===== src/rtl/uart_pkg.sv =====
// Shared UART definitions: receiver/transmitter state encoding, data width and
// the clocks-per-oversample-tick divider calculation.
package uart_pkg;

  localparam int DATA_W = 8;

  typedef enum logic [2:0] {
    ST_IDLE      = 3'd0,
    ST_START     = 3'd1,
    ST_DATA      = 3'd2,
    ST_STOP      = 3'd3,
    ST_WAIT_IDLE = 3'd4
  } uart_state_e;

  // Truncating divide; a result below 1 is a parameter error and is clamped to 1.
  function automatic int calc_div(input longint clk_hz, input longint baud,
                                  input longint oversample);
    longint div;
    div = clk_hz / (baud * oversample);
    return (div < 1) ? 1 : int'(div);
  endfunction

endpackage


===== src/rtl/uart_baud_tick.sv =====
// Free-running oversample tick generator: one-cycle o_tick every DIV clocks.
module uart_baud_tick
  import uart_pkg::*;
#(
  parameter int CLK_HZ     = 100_000_000,
  parameter int BAUD       = 115200,
  parameter int OVERSAMPLE = 16
) (
  input  logic i_clk,
  input  logic i_rst,
  output logic o_tick
);

  localparam int DIV   = calc_div(CLK_HZ, BAUD, OVERSAMPLE);
  localparam int CNT_W = (DIV > 1) ? $clog2(DIV) : 1;
  localparam logic [CNT_W-1:0] CNT_LAST = CNT_W'(DIV - 1);

  logic [CNT_W-1:0] cnt_q, cnt_d;

  always_comb begin
    o_tick = (cnt_q == CNT_LAST);
    cnt_d  = o_tick ? '0 : cnt_q + CNT_W'(1);
  end

  always_ff @(posedge i_clk or posedge i_rst) begin
    if (i_rst) cnt_q <= '0;
    else       cnt_q <= cnt_d;
  end

endmodule


===== src/rtl/uart_rx_ctrl.sv =====
// 8N1 UART receiver: pin synchroniser, start/data/stop sequencing on the
// oversample tick, and a valid/ack holding register with overrun tracking.
//
// state        | meaning
// IDLE         | line idle, waiting for rx_s low
// START        | confirming start bit at its midpoint
// DATA         | sampling 8 data bits LSB first, one per OVERSAMPLE ticks
// STOP         | sampling stop bit; high loads byte, low flags frame error
// WAIT_IDLE    | after framing error, wait for line to return high
module uart_rx_ctrl
  import uart_pkg::*;
#(
  parameter int CLK_HZ     = 100_000_000,
  parameter int BAUD       = 115200,
  parameter int OVERSAMPLE = 16
) (
  input  logic              i_clk,
  input  logic              i_rst,
  input  logic              i_rx,
  input  logic              i_rx_ack,
  output logic [DATA_W-1:0] o_rx_byte,
  output logic              o_rx_valid,
  output logic              o_frame_err,
  output logic              o_overrun,
  output logic              o_busy
);

  localparam int CNT_W = $clog2(OVERSAMPLE);
  localparam int BIT_W = $clog2(DATA_W);
  localparam logic [CNT_W-1:0] CNT_HALF = CNT_W'(OVERSAMPLE / 2 - 1);
  localparam logic [CNT_W-1:0] CNT_LAST = CNT_W'(OVERSAMPLE - 1);
  localparam logic [BIT_W-1:0] BIT_LAST = BIT_W'(DATA_W - 1);

  logic tick;
  logic rx_s;
  logic load;

  logic              sync1_q, sync2_q;
  uart_state_e       state_q, state_d;
  logic [CNT_W-1:0]  cnt_q, cnt_d;
  logic [BIT_W-1:0]  bit_idx_q, bit_idx_d;
  logic [DATA_W-1:0] shift_q, shift_d;
  logic [DATA_W-1:0] byte_q, byte_d;
  logic              valid_q, valid_d;
  logic              overrun_q, overrun_d;
  logic              frame_err_q, frame_err_d;

  uart_baud_tick #(
    .CLK_HZ    (CLK_HZ),
    .BAUD      (BAUD),
    .OVERSAMPLE(OVERSAMPLE)
  ) u_baud_tick (
    .i_clk (i_clk),
    .i_rst (i_rst),
    .o_tick(tick)
  );

  // Synchroniser resets to the idle line level so reset release cannot look like a start bit.
  always_ff @(posedge i_clk or posedge i_rst) begin
    if (i_rst) begin
      sync1_q <= 1'b1;
      sync2_q <= 1'b1;
    end else begin
      sync1_q <= i_rx;
      sync2_q <= sync1_q;
    end
  end

  assign rx_s = sync2_q;

  always_comb begin
    state_d     = state_q;
    cnt_d       = cnt_q;
    bit_idx_d   = bit_idx_q;
    shift_d     = shift_q;
    byte_d      = byte_q;
    valid_d     = valid_q;
    overrun_d   = overrun_q;
    frame_err_d = 1'b0;
    load        = 1'b0;

    case (state_q)
      ST_IDLE: begin
        if (tick && !rx_s) begin
          state_d = ST_START;
          cnt_d   = '0;
        end
      end
      ST_START: begin
        if (tick) begin
          if (cnt_q == CNT_HALF) begin
            cnt_d     = '0;
            bit_idx_d = '0;
            state_d   = rx_s ? ST_IDLE : ST_DATA;
          end else begin
            cnt_d = cnt_q + CNT_W'(1);
          end
        end
      end
      ST_DATA: begin
        if (tick) begin
          if (cnt_q == CNT_LAST) begin
            shift_d   = {rx_s, shift_q[DATA_W-1:1]};
            cnt_d     = '0;
            bit_idx_d = bit_idx_q + BIT_W'(1);
            if (bit_idx_q == BIT_LAST) state_d = ST_STOP;
          end else begin
            cnt_d = cnt_q + CNT_W'(1);
          end
        end
      end
      ST_STOP: begin
        if (tick) begin
          if (cnt_q == CNT_LAST) begin
            cnt_d = '0;
            if (rx_s) begin
              load    = 1'b1;
              state_d = ST_IDLE;
            end else begin
              frame_err_d = 1'b1;
              state_d     = ST_WAIT_IDLE;
            end
          end else begin
            cnt_d = cnt_q + CNT_W'(1);
          end
        end
      end
      ST_WAIT_IDLE: begin
        if (rx_s) state_d = ST_IDLE;
      end
      default: state_d = ST_IDLE;
    endcase

    // A simultaneous ack consumes the old byte, so the overwrite is not an overrun.
    if (load) begin
      byte_d    = shift_q;
      valid_d   = 1'b1;
      overrun_d = valid_q & ~i_rx_ack;
    end else if (i_rx_ack && valid_q) begin
      valid_d   = 1'b0;
      overrun_d = 1'b0;
    end
  end

  always_ff @(posedge i_clk or posedge i_rst) begin
    if (i_rst) begin
      state_q     <= ST_IDLE;
      cnt_q       <= '0;
      bit_idx_q   <= '0;
      shift_q     <= '0;
      byte_q      <= '0;
      valid_q     <= 1'b0;
      overrun_q   <= 1'b0;
      frame_err_q <= 1'b0;
    end else begin
      state_q     <= state_d;
      cnt_q       <= cnt_d;
      bit_idx_q   <= bit_idx_d;
      shift_q     <= shift_d;
      byte_q      <= byte_d;
      valid_q     <= valid_d;
      overrun_q   <= overrun_d;
      frame_err_q <= frame_err_d;
    end
  end

  assign o_rx_byte   = byte_q;
  assign o_rx_valid  = valid_q;
  assign o_overrun   = overrun_q;
  assign o_frame_err = frame_err_q;
  assign o_busy      = (state_q != ST_IDLE);

endmodule


===== config.mk =====
export PLATFORM = ihp-sg13g2
export DESIGN_NAME = uart_rx_ctrl
export DESIGN_NICKNAME = d
export VERILOG_FILES = /design/src/rtl/uart_pkg.sv /design/src/rtl/uart_baud_tick.sv /design/src/rtl/uart_rx_ctrl.sv
export SDC_FILE = /design/constraint.sdc
export NUM_CORES = 1
export LEC_CHECK = 0
export BUFFER_PORTS_ARGS = -buffer_cell sg13g2_buf_1
export CORE_AREA = 20 20 99 110
export DETAILED_ROUTE_END_ITERATION = 12
export DIE_AREA = 0 0 119 130
export MAX_ROUTING_LAYER = Metal4
export PLACE_DENSITY = 0.66
export SLEW_MARGIN = 15
export SYNTH_ARGS = -nofsm -noshare
export SYNTH_HDL_FRONTEND = slang
export SYNTH_HIERARCHICAL = 1
export SYNTH_SLANG_ARGS = --single-unit
export TNS_END_PERCENT = 10

===== constraint.sdc =====
create_clock -name i_clk -period 1.6 [get_ports i_clk]
set_clock_uncertainty 0.15 [all_clocks]
set_input_delay 0.48 -clock i_clk [delete_from_list [all_inputs] [get_ports i_clk]]
set_output_delay 0.48 -clock i_clk [all_outputs]
set_load 0.02 [all_outputs]

-- Word-level counts from Yosys, hierarchy flattened
Index checks and enable logic that the tools add are counted.
W data, S select, Z words.
- input bits: 4
- output and inout bits: 12
- register bits after elaboration: 37
- muxes and demuxes: 35
- bitwise logic cells: 2
- eq/ne operators: 18
- reduce and logical (&&, ||, !) cells: 13
- add/sub/neg operators: 3
- operators by type and width (operator ; count):
    $mux W3 ; 14
    $mux W4 ; 5
    $ne A2 B2 Y1 const B ; 9
    $pmux W3 S5 ; 1
    $pmux W4 S3 ; 1
    $mux W1 ; 11
    $reduce_and A9 Y1 ; 1
    $add A6 B1 Y6 const B ; 1
    $eq A3 B2 Y1 const B ; 2
    $eq A3 B3 Y1 const B ; 2
    $eq A6 B6 Y1 const B ; 1
    $mux W6 ; 1
    $pmux W3 S2 ; 1
    $reduce_bool A3 Y1 ; 2
    $reduce_and A5 Y1 ; 1
    $add A4 B1 Y4 const B ; 1
    $eq A4 B3 Y1 const B ; 1
    $eq A4 B4 Y1 const B ; 1
    $reduce_and A4 Y1 ; 1
    $reduce_bool A2 Y1 ; 2
    $add A3 B1 Y3 const B ; 1
    $eq A3 B1 Y1 const B ; 1
    $logic_not A3 Y1 ; 1
    $reduce_and A3 Y1 ; 1
    other kinds (7) ; 8

-- Logic depth before layout (Yosys ltp)
- depth in word-level cells: 5
- mapped depth: 7
- gate-level depth less buffers: 6

-- Modules after synthesis
The synthesis kept the hierarchy.
- modules (own cells, without submodules) (module ; times used ; cells each ; seq. area each (um^2) ; area an instance (um^2)):
    uart_rx_ctrl ; 1 ; 124 ; 1518.7 ; 2561.9
    uart_baud_tick ; 1 ; 35 ; 293.9 ; 569.7

-- Worst setup path before layout
OpenSTA, ideal clock, no wires.
- path type: reg2reg
- start point: reg u_baud_tick.cnt_q[0]
- end point: reg byte_q[0], in the netlist o_rx_byte[0]
- buffers on the path: 1
- setup slack: 0.267 ns
- required time: 1.328 ns
- cell stages (with the launch flop): 7
- data arrival time: 1.061 ns
- clock period less this slack: 1.333 ns
- cells stage by stage: dfrbpq_1 -> nand3_1 -> nor3_1 -> nand2_1 -> nor4_2 -> buf_8 -> mux2_1
- cells in the longest elaborated chain, start to end: 3
- ends and longest elaborated chain (element ; RTL line ; source):
    start: declaration ; uart_baud_tick.sv:18 ; logic [CNT_W-1:0] cnt_q, cnt_d;
    start signal: assignment ; uart_baud_tick.sv:27 ; else cnt_q <= cnt_d;
    $eq A6 B6 Y1 ; uart_baud_tick.sv:21 ; o_tick = (cnt_q == CNT_LAST);
    net tick ; uart_rx_ctrl.sv:34 ; logic tick;
    $mux W1 ; uart_rx_ctrl.sv:113 ; if (tick) begin
    $mux W1 ; uart_rx_ctrl.sv:82 ; case (state_q)
    end signal: assignment ; uart_rx_ctrl.sv:160 ; byte_q <= byte_d;
    end: declaration ; uart_rx_ctrl.sv:43 ; logic [DATA_W-1:0] byte_q, byte_d;
The timed path passes the listed nets, and every way through them passes these cells.
A chain may end at the register's enable or synchronous reset.

-- Worst setup path in the final report
- start point: reg u_baud_tick.cnt_q[0]
- end point: reg byte_q[4], in the netlist o_rx_byte[4]
The elaborated chain is that of the path after synthesis.

==> flow_summary.json <==
{
  "status": "finished clean",
  "multi_input_area_um2": 1161,
  "avgViaCountPerCell": 6.149,
  "antenna_cells_inserted": 0,
  "drtIter0Drc": 51,
  "wl_per_cell_um": 22.90,
  "min_from": "sync1_q",
  "synth_ff_type": "dfrbpq_1",
  "p_total_w": 0.001668,
  "fin_crit_sh_pct": 92.93,
  "worstHoldEndpoint": "rx_s",
  "ys_seq_elements": 37,
  "start_kind": "flop",
  "holdCritPathClass": "reg -> reg",
  "portBuffers": 15,
  "regArea_um2": 1813,
  "r2r-end": "o_rx_byte[4]",
  "ant_nets": 0,
  "cts_buffers": 9,
  "drc_errors": 0,
  "max-slew-margin-rel_pct": 89.64,
  "vias": 1193,
  "area_growth_pct": 9.212,
  "worst_ep_arrival_time_ps": 1440,
  "required_ps": 1560,
  "clk_pin_slew_worst_paths_ps": 40,
  "synth_top_area_cell": "dfrbpq_1",
  "grt_util_metal3_pct": 6.295,
  "clk_latency_ps": 220,
  "crit_fanout": 8,
  "end_kind": "flop",
  "ys.warnings.count": 4,
  "grt_pass1_wl_mm": 7.106,
  "fin_crit_ps": 1487,
  "grt_pass1_vias": 1213,
  "clock_path_buffers": 2,
  "cts_tree": "built",
  "htree_levels": 3,
  "max_freq_mhz": 672.5,
  "metal4_usage_pct": 0,
  "fp.coreArea_um2": 6844,
  "synthTopCellsByArea": "dfrbpq_1 (58%), mux2_1 (10%), nor3_1 (3.5%), o21ai_1 (3.5%), inv_1 (2.4%)",
  "start_util_pct": 45.76,
  "fillers": 387,
  "synth_top_area_share_pct": 57.88,
  "rrSetupSlack_ps": 110,
  "wirelength_mm": 4.442,
  "place.gp.congestion": 0.5813,
  "hold_buffers": 0,
  "leakagePower_nw": 229.9,
  "grt_max_degree": 9,
  "p_per_area_nw_per_um2": 487.6,
  "syn_inst": 159,
  "drtPass1Iterations": 4,
  "crit_type": "reg -> reg",
  "syn-cell-area_um2": 3132,
  "worstReg2RegStart": "u_baud_tick/cnt_q[0]",
  "min_path_cells": 0,
  "die_h_um": 130,
  "rows": 23,
  "timing.max_cap.violations": 0,
  "peakVddDrop_mv": 2.329,
  "drive_gt1_share_pct": 8.763,
  "final_cell_count_no_fill": 194,
  "track_usage_pct": 5.803,
  "ys_seq_area_share_pct": 57.88,
  "root_buffer": "buf_4",
  "dp_hpwl_mm": 3.326,
  "taps": 0,
  "setup_violations": 0,
  "die_area_um2": 15470,
  "hold_viol": 0,
  "synth_nets": 163,
  "drv_fanout": 0,
  "tightest_slew_ps": 259.7,
  "ios": 16,
  "tns_ps": 0,
  "maxSlewViolCount": 0,
  "antenna_found_initial": 0,
  "use_metal2_pct": 10.97,
  "nets": 197,
  "die_w_um": 119,
  "synth_area_per_cell_um2": 19.70,
  "rr_worst_depth": 6,
  "synth.distinct_cells": 26,
  "busiest_layer": "Metal2",
  "placed_cells": 182,
  "overflow": 0,
  "cts_sinks": 37,
  "postCtsSetupBuffers": 0
}
==> critical path, cell delays in order (launching register included) <==
cell and delay (ps):
dfrbpq_1 230, nand3_1 140, nor3_2 190, nand2_1 140, nor4_2 150, buf_2 190, mux2_1 180
==> where the power goes <==
part	switching, W	total [W]	internal [W]
logic	0.0000133	0.0000170	0.00000364
registers	0.00000140	0.00124	0.00124
clock network	0.000202	0.000414	0.000211
==> per-layer routing <==
metal	vias to the layer above	routed length, µm
Metal5	-	0
Metal4	0	141
Metal3	23	1801
Metal2	519	2500
Metal1	651	-
==> state kept, by name, indices dropped and copies added (netlist names) <==
signal             flops
rx_s                   1
u_baud_tick/cnt_q      6
cnt_q                  4
sync1_q                1
state_q                3
o_rx_byte              8
o_rx_valid             1
shift_q                8
o_frame_err            1
o_overrun              1
bit_idx_q              3
==> cell usage after synthesis (3+ instances only) <==
| master | instances |
|---|---|
| nor2b_1 | 3 |
| nand3_1 | 7 |
| inv_1 | 14 |
| nor2_1 | 8 |
| o21ai_1 | 12 |
| and2_1 | 4 |
| a22oi_1 | 3 |
| nor3_1 | 12 |
| nand2_1 | 7 |
| mux2_1 | 18 |
| dfrbpq_1 | 37 |
| nand3b_1 | 3 |
| nand2b_1 | 6 |
| buf_8 | 3 |
| a21oi_1 | 5 |
==> cell families after synthesis <==
kind of cell              after synthesis  share of synthesized area [%]
muxes                                  18                          10.43
and+or+nand+nor                        60                          18.25
AOI/OAI and AO/OA                      24                          7.702
xor gates and xnor gates                1                         0.4635
buffers and inverters                  19                          5.272
DFF                                    37                          57.88
==> area by class of cell <==
| class | count | area share (%) |
|---|---|---|
| inverters | 14 | 2.228 |
| flip-flops and latches | 37 | 53.00 |
| clock inverters | 3 | 0.4775 |
| clock buffers | 9 | 3.820 |
| repair buffers | 28 | 6.525 |
| multi-input cells | 103 | 33.95 |
==> cells in the final DEF, fill, tap and decap left out, drive strengths merged <==
cell / netlist / layout
nand3b: 3 / 3
mux2: 18 / 18
a21oi: 5 / 5
nand4: 2 / 2
inv: 14 / 17
nand2: 7 / 7
o21ai: 12 / 12
nor2: 8 / 8
nand2b: 7 / 7
a221oi: 2 / 2
nand3: 7 / 7
and4: 1 / 1
nor2b: 3 / 3
buf: 5 / 37
a22oi: 3 / 3
xnor2: 1 / 1
and2: 4 / 4
dfrbpq: 37 / 37
nor3: 12 / 12
a21o: 2 / 2
or2: 3 / 3
nor4: 3 / 3
==> timing repair <==
action / in CTS / in global routing
setup endpoints to repair: 0 / 19
endpoints found under the hold margin: 0 / 0
gates resized for setup: 0 / 1
==> stage by stage <==
step / hold WS [ps] / area [µm²] / worst slack (ps) / util (%)
3_5_place_dp: 34.22 / 3266 / 31.73 / 47.72
4_1_cts: 45.36 / 3413 / 15.33 / 49.87
5_1_grt: 62.25 / 3420 / -52.51 / 49.97
6_report: 44.78 / 3420 / 113.1 / 49.97
2_1_floorplan: 33.58 / 3132 / 226.0 / -
3_3_place_gp: 35.64 / 3266 / 75.05 / 47.72
==> how the worst max path moves through the flow <==
stage / slack, ps / cells past startpoint / to / startpoint
2_1_floorplan: 230 / 1 / bit_idx_q[0] / i_rst
3_3_place_gp: 80 / 6 / o_rx_byte[5] / u_baud_tick/cnt_q[0]
3_5_place_dp: 30 / 6 / o_rx_byte[4] / u_baud_tick/cnt_q[0]
4_1_cts: 20 / 6 / o_rx_byte[4] / u_baud_tick/cnt_q[0]
5_1_grt: -50 / 6 / o_rx_byte[6] / u_baud_tick/cnt_q[0]
6_report: 110 / 6 / o_rx_byte[4] / u_baud_tick/cnt_q[0]
Note: power is estimated with default switching activity, not from simulation.
